### src/rtl/apb_cmd_master_if.sv
// Bundles the command/response channels and the APB requester signals of apb_cmd_master.
// The master modport is the requester's view; slave is the view of whatever sits around it.
interface apb_cmd_master_if #(
  parameter int unsigned ADDR_WIDTH = 32,
  parameter int unsigned DATA_WIDTH = 32
);
  logic                  cmd_valid;
  logic                  cmd_ready;
  logic                  cmd_write;
  logic [ADDR_WIDTH-1:0] cmd_addr;
  logic [DATA_WIDTH-1:0] cmd_wdata;

  logic                  rsp_valid;
  logic                  rsp_ready;
  logic [DATA_WIDTH-1:0] rsp_rdata;
  logic                  rsp_err;
  logic                  rsp_timeout;

  logic                  PSEL;
  logic                  PENABLE;
  logic                  PWRITE;
  logic [ADDR_WIDTH-1:0] PADDR;
  logic [DATA_WIDTH-1:0] PWDATA;
  logic [DATA_WIDTH-1:0] PRDATA;
  logic                  PREADY;
  logic                  PSLVERR;

  modport master (
    input  cmd_valid, cmd_write, cmd_addr, cmd_wdata, rsp_ready, PRDATA, PREADY, PSLVERR,
    output cmd_ready, rsp_valid, rsp_rdata, rsp_err, rsp_timeout,
    output PSEL, PENABLE, PWRITE, PADDR, PWDATA
  );

  modport slave (
    output cmd_valid, cmd_write, cmd_addr, cmd_wdata, rsp_ready, PRDATA, PREADY, PSLVERR,
    input  cmd_ready, rsp_valid, rsp_rdata, rsp_err, rsp_timeout,
    input  PSEL, PENABLE, PWRITE, PADDR, PWDATA
  );
endinterface

### src/rtl/apb_cmd_master.sv
// Turns single valid/ready commands into one APB SETUP->ACCESS transfer each, returning
// read data and error status on a response channel, with a watchdog on PREADY wait states.
module apb_cmd_master #(
  parameter int unsigned ADDR_WIDTH     = 32,
  parameter int unsigned DATA_WIDTH     = 32,
  parameter int unsigned TIMEOUT_CYCLES = 16
) (
  input  logic                PCLK,
  input  logic                PRESETn,
  apb_cmd_master_if.master    bus_io
);

  typedef enum logic [1:0] {StIdle, StSetup, StAccess, StResp} state_e;

  localparam logic [15:0] WdogLast = 16'(TIMEOUT_CYCLES - 1);

  state_e                state_q;
  logic [15:0]           wdog_q;
  logic                  cmd_ready_q;
  logic                  psel_q;
  logic                  penable_q;
  logic                  pwrite_q;
  logic [ADDR_WIDTH-1:0] paddr_q;
  logic [DATA_WIDTH-1:0] pwdata_q;
  logic                  rsp_valid_q;
  logic [DATA_WIDTH-1:0] rsp_rdata_q;
  logic                  rsp_err_q;
  logic                  rsp_timeout_q;

  always_ff @(posedge PCLK or negedge PRESETn) begin
    if (!PRESETn) begin
      state_q       <= StIdle;
      wdog_q        <= '0;
      cmd_ready_q   <= 1'b1;
      psel_q        <= 1'b0;
      penable_q     <= 1'b0;
      pwrite_q      <= 1'b0;
      paddr_q       <= '0;
      pwdata_q      <= '0;
      rsp_valid_q   <= 1'b0;
      rsp_rdata_q   <= '0;
      rsp_err_q     <= 1'b0;
      rsp_timeout_q <= 1'b0;
    end else begin
      unique case (state_q)
        StIdle: begin
          // cmd_ready_q is always high here, so cmd_valid alone marks the handshake.
          if (bus_io.cmd_valid) begin
            pwrite_q    <= bus_io.cmd_write;
            paddr_q     <= bus_io.cmd_addr;
            pwdata_q    <= bus_io.cmd_wdata;
            psel_q      <= 1'b1;
            penable_q   <= 1'b0;
            cmd_ready_q <= 1'b0;
            state_q     <= StSetup;
          end
        end
        StSetup: begin
          penable_q <= 1'b1;
          wdog_q    <= '0;
          state_q   <= StAccess;
        end
        StAccess: begin
          // PREADY is tested first so completion wins over a simultaneous watchdog expiry.
          if (bus_io.PREADY) begin
            rsp_valid_q   <= 1'b1;
            rsp_err_q     <= bus_io.PSLVERR;
            rsp_timeout_q <= 1'b0;
            rsp_rdata_q   <= (!pwrite_q && !bus_io.PSLVERR) ? bus_io.PRDATA : '0;
            psel_q        <= 1'b0;
            penable_q     <= 1'b0;
            state_q       <= StResp;
          end else if (wdog_q == WdogLast) begin
            rsp_valid_q   <= 1'b1;
            rsp_err_q     <= 1'b1;
            rsp_timeout_q <= 1'b1;
            rsp_rdata_q   <= '0;
            psel_q        <= 1'b0;
            penable_q     <= 1'b0;
            state_q       <= StResp;
          end else begin
            wdog_q <= wdog_q + 16'd1;
          end
        end
        StResp: begin
          if (bus_io.rsp_ready) begin
            rsp_valid_q <= 1'b0;
            cmd_ready_q <= 1'b1;
            state_q     <= StIdle;
          end
        end
        default: state_q <= StIdle;
      endcase
    end
  end

  assign bus_io.cmd_ready   = cmd_ready_q;
  assign bus_io.rsp_valid   = rsp_valid_q;
  assign bus_io.rsp_rdata   = rsp_rdata_q;
  assign bus_io.rsp_err     = rsp_err_q;
  assign bus_io.rsp_timeout = rsp_timeout_q;
  assign bus_io.PSEL        = psel_q;
  assign bus_io.PENABLE     = penable_q;
  assign bus_io.PWRITE      = pwrite_q;
  assign bus_io.PADDR       = paddr_q;
  assign bus_io.PWDATA      = pwdata_q;

endmodule

### src/flat_wrapper.sv
// flat-port wrapper written by rule: the top's interface ports become plain ports
module apb_cmd_master_flat 
#(
  parameter int unsigned ADDR_WIDTH     = 32,
  parameter int unsigned DATA_WIDTH     = 32,
  parameter int unsigned TIMEOUT_CYCLES = 16
)
  (PCLK, PRESETn, bus_io_cmd_valid, bus_io_cmd_write, bus_io_cmd_addr, bus_io_cmd_wdata, bus_io_rsp_ready, bus_io_PRDATA, bus_io_PREADY, bus_io_PSLVERR, bus_io_cmd_ready, bus_io_rsp_valid, bus_io_rsp_rdata, bus_io_rsp_err, bus_io_rsp_timeout, bus_io_PSEL, bus_io_PENABLE, bus_io_PWRITE, bus_io_PADDR, bus_io_PWDATA);
  apb_cmd_master_if #(.ADDR_WIDTH(ADDR_WIDTH), .DATA_WIDTH(DATA_WIDTH)) bus_io_i ();
  input  logic PCLK;
  input  logic PRESETn;
  input wire logic [$bits(bus_io_i.cmd_valid)-1:0] bus_io_cmd_valid;
  input wire logic [$bits(bus_io_i.cmd_write)-1:0] bus_io_cmd_write;
  input wire logic [$bits(bus_io_i.cmd_addr)-1:0] bus_io_cmd_addr;
  input wire logic [$bits(bus_io_i.cmd_wdata)-1:0] bus_io_cmd_wdata;
  input wire logic [$bits(bus_io_i.rsp_ready)-1:0] bus_io_rsp_ready;
  input wire logic [$bits(bus_io_i.PRDATA)-1:0] bus_io_PRDATA;
  input wire logic [$bits(bus_io_i.PREADY)-1:0] bus_io_PREADY;
  input wire logic [$bits(bus_io_i.PSLVERR)-1:0] bus_io_PSLVERR;
  output wire logic [$bits(bus_io_i.cmd_ready)-1:0] bus_io_cmd_ready;
  output wire logic [$bits(bus_io_i.rsp_valid)-1:0] bus_io_rsp_valid;
  output wire logic [$bits(bus_io_i.rsp_rdata)-1:0] bus_io_rsp_rdata;
  output wire logic [$bits(bus_io_i.rsp_err)-1:0] bus_io_rsp_err;
  output wire logic [$bits(bus_io_i.rsp_timeout)-1:0] bus_io_rsp_timeout;
  output wire logic [$bits(bus_io_i.PSEL)-1:0] bus_io_PSEL;
  output wire logic [$bits(bus_io_i.PENABLE)-1:0] bus_io_PENABLE;
  output wire logic [$bits(bus_io_i.PWRITE)-1:0] bus_io_PWRITE;
  output wire logic [$bits(bus_io_i.PADDR)-1:0] bus_io_PADDR;
  output wire logic [$bits(bus_io_i.PWDATA)-1:0] bus_io_PWDATA;
  assign bus_io_i.cmd_valid = bus_io_cmd_valid;
  assign bus_io_i.cmd_write = bus_io_cmd_write;
  assign bus_io_i.cmd_addr = bus_io_cmd_addr;
  assign bus_io_i.cmd_wdata = bus_io_cmd_wdata;
  assign bus_io_i.rsp_ready = bus_io_rsp_ready;
  assign bus_io_i.PRDATA = bus_io_PRDATA;
  assign bus_io_i.PREADY = bus_io_PREADY;
  assign bus_io_i.PSLVERR = bus_io_PSLVERR;
  assign bus_io_cmd_ready = bus_io_i.cmd_ready;
  assign bus_io_rsp_valid = bus_io_i.rsp_valid;
  assign bus_io_rsp_rdata = bus_io_i.rsp_rdata;
  assign bus_io_rsp_err = bus_io_i.rsp_err;
  assign bus_io_rsp_timeout = bus_io_i.rsp_timeout;
  assign bus_io_PSEL = bus_io_i.PSEL;
  assign bus_io_PENABLE = bus_io_i.PENABLE;
  assign bus_io_PWRITE = bus_io_i.PWRITE;
  assign bus_io_PADDR = bus_io_i.PADDR;
  assign bus_io_PWDATA = bus_io_i.PWDATA;
  apb_cmd_master #(.ADDR_WIDTH(ADDR_WIDTH), .DATA_WIDTH(DATA_WIDTH), .TIMEOUT_CYCLES(TIMEOUT_CYCLES)) u_core (.PCLK(PCLK), .PRESETn(PRESETn), .bus_io(bus_io_i));
endmodule
### config.mk
export PLATFORM = asap7
export DESIGN_NAME = apb_cmd_master_flat
export DESIGN_NICKNAME = d
export VERILOG_FILES = /design/src/rtl/apb_cmd_master_if.sv /design/src/rtl/apb_cmd_master.sv /design/src/flat_wrapper.sv
export SDC_FILE = /design/constraint.sdc
export NUM_CORES = 1
export LEC_CHECK = 0
export ABC_CLOCK_PERIOD_IN_PS = 260
export BUFFER_PORTS_ARGS = -buffer_cell BUFx2_ASAP7_75t_R
export CAP_MARGIN = 20
export CORE_ASPECT_RATIO = 1.5
export CORE_MARGIN = 0.5
export CORE_UTILIZATION = 50
export CORNER = BC
export CTS_BUF_LIST = BUFx4_ASAP7_75t_R BUFx8_ASAP7_75t_R
export DETAILED_ROUTE_END_ITERATION = 12
export GPL_TIMING_DRIVEN = 0
export PLACE_DENSITY = 0.83
export SETUP_SLACK_MARGIN = 50.0
export SYNTH_ARGS = -nofsm -noshare
export SYNTH_HDL_FRONTEND = slang
export SYNTH_SLANG_ARGS = --single-unit
### constraint.sdc
# times in ps, capacitances in fF
create_clock -name PCLK -period 260 [get_ports PCLK]
set_clock_uncertainty 10 [all_clocks]
set_input_delay 52 -clock PCLK [delete_from_list [all_inputs] [get_ports PCLK]]
set_output_delay 52 -clock PCLK [all_outputs]
set_load 1 [all_outputs]
; Yosys cells after proc, flatten, opt, wreduce, memory -nomap -nowiden
; Cells that the tools add are included.
[classes]
mux = 25
n_reduce_logical = 18
n_addsub = 1
eq_ne = 9
[ops]
columns = operator, count
row1 = $mux 32, 3
row2 = $mux 16, 2
row3 = $pmux 16 s2, 1
row4 = $reduce_and 3->1, 6
row5 = $add 16x1->16 const B, 1
row6 = $eq 16x4->1 const B, 1
row7 = $mux 1, 10
row8 = $reduce_bool 2->1, 5
row9 = $mux 2, 4
row10 = $ne 2x2->1 const B, 4
row11 = $pmux 2 s4, 1
row12 = $pmux 1 s2, 3
row13 = $eq 2x2->1 const B, 2
row14 = $reduce_and 2->1, 2
row15 = $ne 3x2->1 const B, 1
row16 = $pmux 1 s3, 1
row17 = $reduce_bool 3->1, 1
row18 = $eq 2x1->1 const B, 1
row19 = $logic_not 1->1, 2
row20 = $logic_not 2->1, 1
row21 = $logic_and 1x1->1, 1
[totals]
word_cells = 65
output_inout_bits = 103
in_bits = 103
regBits = 121

; Longest topological paths before layout
; Gate-level depths: netlist of run 1.
[logic_depth]
ltp_word = 4
mapped_depth = 8

; Worst setup path after synthesis of run 1
; Ideal clock, no wire load.
[synth_path]
kind = reg-to-reg
startpoint = reg u_core.wdog_q[5]
endpoint = reg u_core.rsp_rdata_q[29] (netlist: u_core.bus_io.rsp_rdata[29])
synth_period_minus_slack_ps = 216.0
stages_incl_launch_ff = 8
path_buffers = 2
setup_slack_ps = 44.0
setup_time_ps = 14.6
t_arrival_ps = 191.4
path_cell_list = DFFASRHQNx1 -> AND4x1 -> AND4x1 -> AO21x1 -> BUFx6f -> BUFx6f -> AND4x1 -> AO21x2
[synth_between]
elab_chain_cells = 3
[synth_rtl]
columns = item, line
row1 = from (decl), apb_cmd_master.sv:18  ; logic [15:0] wdog_q;
row2 = from (signal assigned), apb_cmd_master.sv:82  ; wdog_q <= wdog_q + 16'd1;
row3 = $eq 16x4->1, apb_cmd_master.sv:73  ; end else if (wdog_q == WdogLast) begin
row4 = $reduce_bool 2->1 (no line), --
row5 = $reduce_and 2->1 (no line), --
row6 = to (signal assigned), apb_cmd_master.sv:69  ; rsp_rdata_q <= (!pwrite_q && !bus_io.PSLVERR) ? bus_io.PRDATA : '0;
row7 = to (decl), apb_cmd_master.sv:26  ; logic [DATA_WIDTH-1:0] rsp_rdata_q;
; Every way passes these cells.
; A chain may end at the register's enable or synchronous reset.

; Worst setup path after layout of run 1
[layout_path]
startpoint = reg u_core.wdog_q[10]
endpoint = reg u_core.rsp_rdata_q[2] (netlist: u_core.bus_io.rsp_rdata[2])
; The elaborated chain is that of the path after synthesis.

==> results of run 1 <==
==> routing by layer <==
layer / wire length [um] / GRT usage (%) / vias to the layer above
M4: 195 / 3.18 / 136
M3: 948 / 24.7 / 467
M5: 95 / 4.41 / 0
M6: 0 / 0 / 0
M2: 570 / 24.6 / 3473
M1: - / - / 2472
M7: 0 / 0 / -
==> repair_timing <==
action / 4_1_cts / 5_1_grt
setup buffers: 7 / 12
hold buffers: 3 / 0
endpoints found under the setup margin: 51 / 52
gates resized for setup: 7 / 3
endpoints found under the hold margin: 20 / 0
pin swaps: 1 / 3
==> cell usage after synthesis, types with 2 or more instances <==
cell type / instances / share of area (%)
AND2x2: 68 / 7.2
AND3x1: 12 / 1.3
AND4x1: 36 / 4.4
AO21x1: 74 / 7.8
AO21x2: 32 / 3.9
AO22x1: 2 / 0.32
AO32x1: 2 / 0.28
AOI21x1: 2 / 0.28
AOI22x1: 3 / 0.53
BUFx2: 24 / 2.1
BUFx3: 4 / 0.42
BUFx6f: 6 / 1.1
DFFASRHQNx1: 121 / 55
INVx1: 115 / 6.1
NAND2x1: 9 / 0.95
NOR2x1: 6 / 0.63
OA211x2: 5 / 0.70
OA21x2: 13 / 1.6
OAI21x1: 5 / 0.70
OR2x2: 2 / 0.21
OR3x1: 18 / 1.9
OR4x1: 4 / 0.49
==> flip-flops by register name, summed over array words and instances (netlist names) <==
signal,flops
u_core.bus_io.PSEL,1
u_core.bus_io.rsp_valid,1
u_core.wdog_q,16
u_core.bus_io.rsp_timeout,1
u_core.bus_io.cmd_ready,1
u_core.state_q,2
u_core.bus_io.rsp_err,1
u_core.bus_io.PWRITE,1
u_core.bus_io.rsp_rdata,32
u_core.bus_io.PWDATA,32
u_core.bus_io.PADDR,32
u_core.bus_io.PENABLE,1
==> layout by cell type, fill, tap and decap left out, types with 6 or more instances in the layout <==
| cell | count |
|---|---|
| AND2x2 | 68 |
| AND3x1 | 12 |
| AND4x1 | 35 |
| AO21x1 | 73 |
| AO21x2 | 33 |
| BUFx2 | 230 |
| BUFx3 | 23 |
| BUFx6f | 6 |
| BUFx8 | 17 |
| DFFASRHQNx1 | 121 |
| INVx1 | 114 |
| INVx3 | 6 |
| NAND2x1 | 9 |
| NOR2x1 | 6 |
| OA21x2 | 13 |
| OR3x1 | 17 |
| TIEHIx1 | 121 |
==> cells by family after synthesis <==
family	synth area share [%]
simple gates	17.7
buf+inv	9.88
compound gates	16.9
flops	55.4
other cells	0.0528
==> final timing paths <==
path	start	end	slack [ps]	cells past startpoint
max in group asynchronous	PRESETn	u_core.bus_io.rsp_rdata[16]	132	5
min	bus_io_PREADY	u_core.bus_io.rsp_timeout	6	3
min in group asynchronous	PRESETn	u_core.bus_io.PADDR[30]	12	3
max reg2reg	u_core.wdog_q[10]	u_core.bus_io.rsp_rdata[2]	37	8
max	u_core.wdog_q[10]	u_core.bus_io.rsp_rdata[2]	37	8
min reg2reg	u_core.bus_io.rsp_valid	u_core.bus_io.rsp_valid	29	1
==> power groups by stage <==
stage          Clock (mW)  Combinational (mW)  Sequential [mW]
6_report            0.650                1.57             1.20
5_1_grt             0.677                1.64             1.21
4_1_cts             0.657                1.53             1.20
3_5_place_dp            0                1.49             1.22
3_3_place_gp            0                1.48             1.22
2_1_floorplan           0                1.01             1.21
==> area by class of cell <==
class                           instances  area, sq um
Multi-Input combinational cell        301         28.7
Sequential cell                       121         45.9
Inverter                              116         5.13
Buffer                                 35         3.31
Timing Repair Buffer                  229         17.5
Clock inverter                         13         1.36
Fill cell                             849         49.5
Tie cell                              121         5.29
Clock buffer                           19         3.18
Tap cell                              116         3.38
==> critical path, stage by stage, from the launching register on <==
cell and delay (ps):
DFFASRHQNx1 43, BUFx6f 15, AND4x1 21, AND4x2 30, AO21x1 17, BUFx6f 17
BUFx6f 17, AND4x1 23, AO21x2 13
==> impl_metrics.json, run 1 <==
{
  "crit_required_ps": 292,
  "vias": 6548,
  "synth.avg_cell_area_sq_um": 0.144,
  "htreeDepth": 4,
  "dieHeight_um": 16.8,
  "p_leak_nw": 56.1,
  "period_share_pct": 85.8,
  "routed_via_density": 6.11,
  "cts_root_buf": "BUFx4",
  "cts.clk_slew.worst_paths_ps": 13,
  "core_sq_um": 163,
  "slew-limit-headroom_pct": 67.2,
  "wire_per_inst_um": 1.69,
  "power_frac_seq_pct": 35.1,
  "detail-route-antenna-nets": 0,
  "status": "finished, final reports clean",
  "grt_first_pass_wirelength_um": 2910,
  "clkPwrFrac_pct": 19.0,
  "path_class": "reg2reg",
  "wl_um": 1810,
  "holdWs_ps": 6.04,
  "placed_cell_area_sq_um": 107,
  "max_freq_mhz": 4480,
  "grt_pass1_vias": 6147,
  "cp-start-kind": "flip-flop",
  "insertion_delay_ps": 57,
  "synth-seq-cells": 121,
  "slew_violations": 0,
  "rows": 58,
  "synth_cell_types": 33,
  "ioPinCount": 206,
  "initial_utilization_pct": 50.7,
  "place_hpwl_um": 1360,
  "rsz0062_at_grt": "true",
  "drc": 0,
  "grt_max_degree": 57,
  "p_switching_mw": 1.18,
  "synth_area_sq_um": 82.8,
  "peakVddDrop_v": 0.0113,
  "gr-total-overflow": 0,
  "cts_tree": "built",
  "ys_warn_count": 1,
  "cp_data_arrival_time_ps": 255,
  "pwr-share-comb_pct": 45.8,
  "final_core_util_pct": 69.7,
  "final_hold_viol_count": 0,
  "final_cell_count_no_fill": 1071,
  "drt-pass1-iter-count": 4,
  "place.gp.congestion": 0.555,
  "finalSetupViolCount": 0,
  "die-area_sq_um": 193,
  "dp_cells": 1017,
  "switching_share_pct": 34.5,
  "hold_class": "in2reg",
  "p_total_mw": 3.42,
  "drive_above_1_share_pct": 44.4,
  "tightest_slew_ps": 105,
  "cts_sinks": 121,
  "grt_usage_pct": 11.6,
  "min_period_ps": 223,
  "powerDensity_mw_per_mm2": 30000,
  "die_x_um": 11.5,
  "drv_cap": 0,
  "synth_seq_area_share_pct": 55.4,
  "end_kind": "flip-flop",
  "timing.final.ws_setup_ps": 36.8,
  "first_iter_violations": 139,
  "final_area_sq_um": 114,
  "pre_cts_ws_ps": 34.2,
  "area_delta_synth_final_pct": 37.4,
  "tns_ps": 0,
  "synth_top_flop_cell": "DFFASRHQNx1",
  "crit_fanout": 10,
  "syn_inst": 574,
  "fin_nets": 1045,
  "synthArstFlopShare_pct": 100,
  "io_buffer_count": 205,
  "cts_max_path_buffers": 2,
  "cts_buffers": 17,
  "intPower_mw": 2.24,
  "antennaDiodeCount": 0
}
No activity file was read; power rests on OpenSTA's default activity.
==> run 2, diff against run 1 <==
Settings changed: CAP_MARGIN 20 to not set, CORE_MARGIN 0.5 to 1.5, SLEW_MARGIN set to 20.
==> impl_metrics.json, run 2 (same netlist as run 1, synthesis figures left out) <==
{
  "status": "finished, final reports clean",
  "tightest_slew_ps": 97.4,
  "final_hold_viol_count": 0,
  "routed_via_density": 6.15,
  "drt-pass1-iter-count": 3,
  "finalSetupViolCount": 0,
  "place.gp.congestion": 0.537,
  "power_frac_seq_pct": 35.2,
  "grt_usage_pct": 9.48,
  "p_total_mw": 3.41,
  "io_buffer_count": 205,
  "slew_violations": 0,
  "grt_first_pass_wirelength_um": 3060,
  "vias": 6555,
  "final_common_cell": "BUFx2",
  "initial_utilization_pct": 51.3,
  "wl_m4_um": 238,
  "drv_cap": 0,
  "fillers": 862,
  "slew-limit-headroom_pct": 69.6,
  "wire_per_inst_um": 1.87,
  "max_freq_mhz": 4450,
  "clkPwrFrac_pct": 18.3,
  "cp-start-kind": "flip-flop",
  "ioPinCount": 206,
  "final_cell_count_no_fill": 1066,
  "insertion_delay_ps": 58,
  "drive_above_1_share_pct": 44.3,
  "path_buf_inv": 3,
  "grt_pass1_vias": 5991,
  "slowest_stage": "DFFASRHQNx1",
  "crit_fanout": 10,
  "register_area_sq_um": 45.9,
  "cts_sinks": 121,
  "dieHeight_um": 18.8,
  "wl_m3_um": 924,
  "p_switching_mw": 1.19,
  "critPathTopFamily": "simple AND/OR/NAND/NOR gates",
  "pre_cts_ws_ps": 34.2,
  "cts_buffers": 17,
  "cts_root_buf": "BUFx4",
  "core_sq_um": 161,
  "path_class": "reg2reg",
  "min_period_ps": 225,
  "powerDensity_mw_per_mm2": 30200,
  "crit_required_ps": 293,
  "tns_ps": 0,
  "die-area_sq_um": 253,
  "p_leak_nw": 55.9,
  "crit_top_cell": "BUFx6f",
  "wl_m2_um": 673,
  "first_iter_violations": 62,
  "cts_tree": "built",
  "intPower_mw": 2.22,
  "timing.final.ws_setup_ps": 35.2,
  "pwr-share-comb_pct": 46.5,
  "detail-route-antenna-nets": 0,
  "cts_max_path_buffers": 2,
  "cts.clk_slew.worst_paths_ps": 14,
  "rsz0062_at_grt": "true",
  "switching_share_pct": 34.9,
  "final_cell_mix": "BUFx2 (227), DFFASRHQNx1 (121), TIEHIx1 (121)",
  "peakVddDrop_v": 0.0107,
  "gr-total-overflow": 0,
  "drc": 0,
  "multiInputGateArea_sq_um": 28.8,
  "cp_data_arrival_time_ps": 258,
  "die_x_um": 13.5,
  "path_cells": "BUFx6f > AND4x1 > AND4x2 > AO21x1 > BUFx6f > BUFx6f > AND4x1 > AO21x2",
  "dp_cells": 1015,
  "place_hpwl_um": 1560,
  "fin_nets": 1043,
  "wl_um": 2000,
  "end_kind": "flip-flop",
  "grt_max_degree": 50,
  "hold_class": "in2async",
  "antennaDiodeCount": 0,
  "critical_path.max_stage_delay_ps": 42,
  "area_delta_synth_final_pct": 36.7,
  "period_share_pct": 86.5,
  "rows": 57,
  "htreeDepth": 4
}
==> run 2: repair_timing <==
action,4_1_cts,5_1_grt
resized for setup,10,7
endpoints found under the setup margin,51,52
setup buffers,7,10
pin swaps,3,3
gates cloned,1,1
hold buffers,1,0
hold endpoints to repair,22,0
==> run 2: worst paths after layout <==
kind	slack, ps	to	start	cells past startpoint
max in group asynchronous	125	u_core.bus_io.rsp_rdata[24]	PRESETn	4
worst max register to register	35	u_core.bus_io.rsp_rdata[27]	u_core.wdog_q[10]	8
worst min register to register	29	u_core.bus_io.rsp_valid	u_core.bus_io.rsp_valid	1
worst min-delay path	1	u_core.bus_io.PWDATA[10]	PRESETn	2
min in group PCLK	4	u_core.bus_io.rsp_rdata[11]	bus_io_PRDATA[11]	3
worst max-delay path	35	u_core.bus_io.rsp_rdata[27]	u_core.wdog_q[10]	8
==> run 2: power groups by stage <==
stage               Sequential, mW  Combinational (mW)  Clock, mW
floorplan                     1.21                1.01          0
global placement              1.22                1.50          0
detailed placement            1.22                1.51          0
CTS                           1.21                1.55      0.632
global route                  1.21                1.67      0.654
finish                        1.20                1.59      0.625
==> run 2: cell type report <==
class	instances	area share, %
plain buffers	35	2.86
clock buffers	17	2.56
clock inverters	14	1.06
inverters	116	4.52
multi-input cells	301	25.4
flip-flops and latches	121	40.5
well taps	114	2.94
tie cells	121	4.68
repair buffers	227	15.4
==> run 2: worst register-to-register path: stages (launching register included) <==
cell,delay [ps]
DFFASRHQNx1,42
BUFx6f,14
AND4x1,23
AND4x2,30
AO21x1,19
BUFx6f,17
BUFx6f,18
AND4x1,25
AO21x2,13
==> run 2: layer usage <==
| metal | track usage, % | up-vias | share of wire [%] |
|---|---|---|---|
| M2 | 20.8 | 3428 | 34 |
| M5 | 4.34 | 0 | 8.0 |
| M6 | 0 | 0 | 0 |
| M3 | 18.3 | 529 | 46 |
| M7 | 0 | - | 0 |
| M1 | - | 2467 | - |
| M4 | 3.34 | 131 | 12 |
==> run 2: stage by stage <==
step	hold slack, ps	area, sq um	utilization, %
CTS	4.04	112	69.5
detailed placement	30.0	107	66.3
global placement	28.4	106	65.9
global route	1.48	113	70.2
floorplan	16.2	88.0	-
finish	1.07	113	70.2
==> run 3, diff against run 2 <==
Settings changed: CORE_ASPECT_RATIO 1.5 to 0.75.
==> impl_metrics.json, run 3 (same netlist as run 1, synthesis figures left out) <==
{
  "r2r_slack_ps": 38,
  "crit_required_ps": 293,
  "first_iter_violations": 151,
  "grt_first_pass_wirelength_um": 3170,
  "reg2reg_to": "u_core.bus_io.rsp_rdata[9]",
  "switching_share_pct": 35.0,
  "slew_violations": 0,
  "area_delta_synth_final_pct": 38.2,
  "gr-total-overflow": 0,
  "drv_cap": 0,
  "io_buffer_count": 205,
  "place_hpwl_um": 1560,
  "slowest_stage": "DFFASRHQNx1",
  "detail-route-antenna-nets": 0,
  "top_layer": "M5",
  "routed_via_density": 6.55,
  "critPathTopFamily": "simple AND/OR/NAND/NOR gates",
  "p_leak_nw": 58.4,
  "register_area_sq_um": 45.9,
  "critical_path.max_stage_delay_ps": 42,
  "final_area_sq_um": 114,
  "tns_ps": 0,
  "powerDensity_mw_per_mm2": 30900,
  "intPower_mw": 2.29,
  "drt-pass1-iter-count": 4,
  "tightest_slew_ps": 94.5,
  "initial_utilization_pct": 51.8,
  "grt_pass1_vias": 5991,
  "crit_top_cell": "BUFx6f",
  "htreeDepth": 4,
  "path_class": "reg2reg",
  "clkPwrFrac_pct": 19.0,
  "path_buf_inv": 3,
  "ioPinCount": 206,
  "wire_per_inst_um": 2.00,
  "final_hold_viol_count": 0,
  "hold_class": "in2async",
  "die_x_um": 17.9,
  "period_share_pct": 85.3,
  "crit_fanout": 5,
  "r2r_cells": 8,
  "end_kind": "flip-flop",
  "cp_data_arrival_time_ps": 255,
  "die-area_sq_um": 253,
  "slew-limit-headroom_pct": 70.5,
  "wl_m4_um": 328,
  "insertion_delay_ps": 59,
  "final_cell_mix": "BUFx2 (224), DFFASRHQNx1 (121), TIEHIx1 (121)",
  "place.gp.congestion": 0.530,
  "antennaDiodeCount": 0,
  "cts.clk_slew.worst_paths_ps": 13,
  "path_cells": "BUFx6f > AND4x1 > AND4x2 > AO21x2 > BUFx6f > BUFx6f > AND4x1 > AO21x2",
  "final_core_util_pct": 71.6,
  "grt_max_degree": 49,
  "dieHeight_um": 14.1,
  "multiInputGateArea_sq_um": 28.9,
  "finalSetupViolCount": 0,
  "rsz0062_at_grt": "true",
  "vias": 6809,
  "cts_buffers": 17,
  "cts_root_buf": "BUFx4",
  "peakVddDrop_v": 0.0115,
  "status": "finished, final reports clean",
  "drive_above_1_share_pct": 45.0,
  "max_freq_mhz": 4510,
  "drc": 0,
  "grt_usage_pct": 9.88,
  "fin_nets": 1049,
  "cts_tree": "built",
  "cts_max_path_buffers": 2,
  "min_period_ps": 222,
  "pwr-share-comb_pct": 47.1,
  "final_common_cell": "BUFx2",
  "cts_sinks": 121,
  "fillers": 812,
  "placed_cell_area_sq_um": 106,
  "wl_um": 2080,
  "wl_m3_um": 874,
  "core_sq_um": 160,
  "wl_m2_um": 731,
  "rr_startpoint": "u_core.wdog_q[10]",
  "rows": 40,
  "power_frac_seq_pct": 33.9,
  "p_switching_mw": 1.24,
  "cp-start-kind": "flip-flop"
}
## run 3: cell count changes in the layout (fill, tap and decap cells not counted), moves of 2 or more
cell	previous run	this run
INVx5	6	8
BUFx2	227	224
BUFx12f	0	4
OR3x2	1	3
BUFx4f	2	0
INVx3	5	2
BUFx3	22	28
OR3x1	18	16
## run 3: power groups by stage
stage / registers (mW) / logic, mW / clock network, mW
6_report: 1.20 / 1.66 / 0.669
3_5_place_dp: 1.22 / 1.51 / 0
5_1_grt: 1.21 / 1.74 / 0.698
4_1_cts: 1.20 / 1.62 / 0.674
3_3_place_gp: 1.22 / 1.50 / 0
2_1_floorplan: 1.21 / 1.01 / 0
## run 3: layer usage
layer | vias up | track usage (%)
M5 | 0 | 4.46
M3 | 653 | 17.0
M1 | 2480 | -
M7 | - | 0
M4 | 139 | 4.17
M2 | 3537 | 23.6
M6 | 0 | 0
## run 3: how the worst max path moves through the flow
stage                     cells after the start  slack [ps]         startpoint                     endpoint
after global placement                        1         -11            PRESETn      u_core.bus_io.cmd_ready
after floorplan                               8          46  u_core.wdog_q[10]  u_core.bus_io.rsp_rdata[29]
final                                         8          38  u_core.wdog_q[10]   u_core.bus_io.rsp_rdata[9]
after global routing                          8          34  u_core.wdog_q[10]  u_core.bus_io.rsp_rdata[12]
after detailed placement                      7          34   u_core.wdog_q[5]  u_core.bus_io.rsp_rdata[23]
after CTS                                     8          41  u_core.wdog_q[10]   u_core.bus_io.rsp_rdata[7]
## run 3: cell type report
type                       count  share of cell area, %
clock buffer                  18                   2.69
tap                           80                   2.04
buffer                        35                   3.25
sequential                   121                   40.1
clock inverter                14                   1.56
multi-input combinational    301                   25.3
tie                          121                   4.63
inverter                     116                   4.51
timing repair buffer         233                   15.9
## run 3: repair_timing
| action | CTS | global route |
|---|---|---|
| resized for setup | 30 | 9 |
| hold endpoints to repair | 28 | 0 |
| endpoints found under the setup margin | 52 | 85 |
| setup buffers | 12 | 7 |
| gates cloned | 6 | 0 |
| hold buffers | 1 | 0 |
| pin swaps | 37 | 9 |
## run 3: metrics by stage
stage,setup WS [ps],power (mW),hold WS [ps],cells
6_report,38.1,3.53,2.71,1039
5_1_grt,34.0,3.65,0.906,1039
4_1_cts,41.4,3.50,2.51,1032
3_5_place_dp,34.5,2.73,28.6,981
3_3_place_gp,-10.6,2.71,28.3,979
2_1_floorplan,45.8,2.22,16.2,694
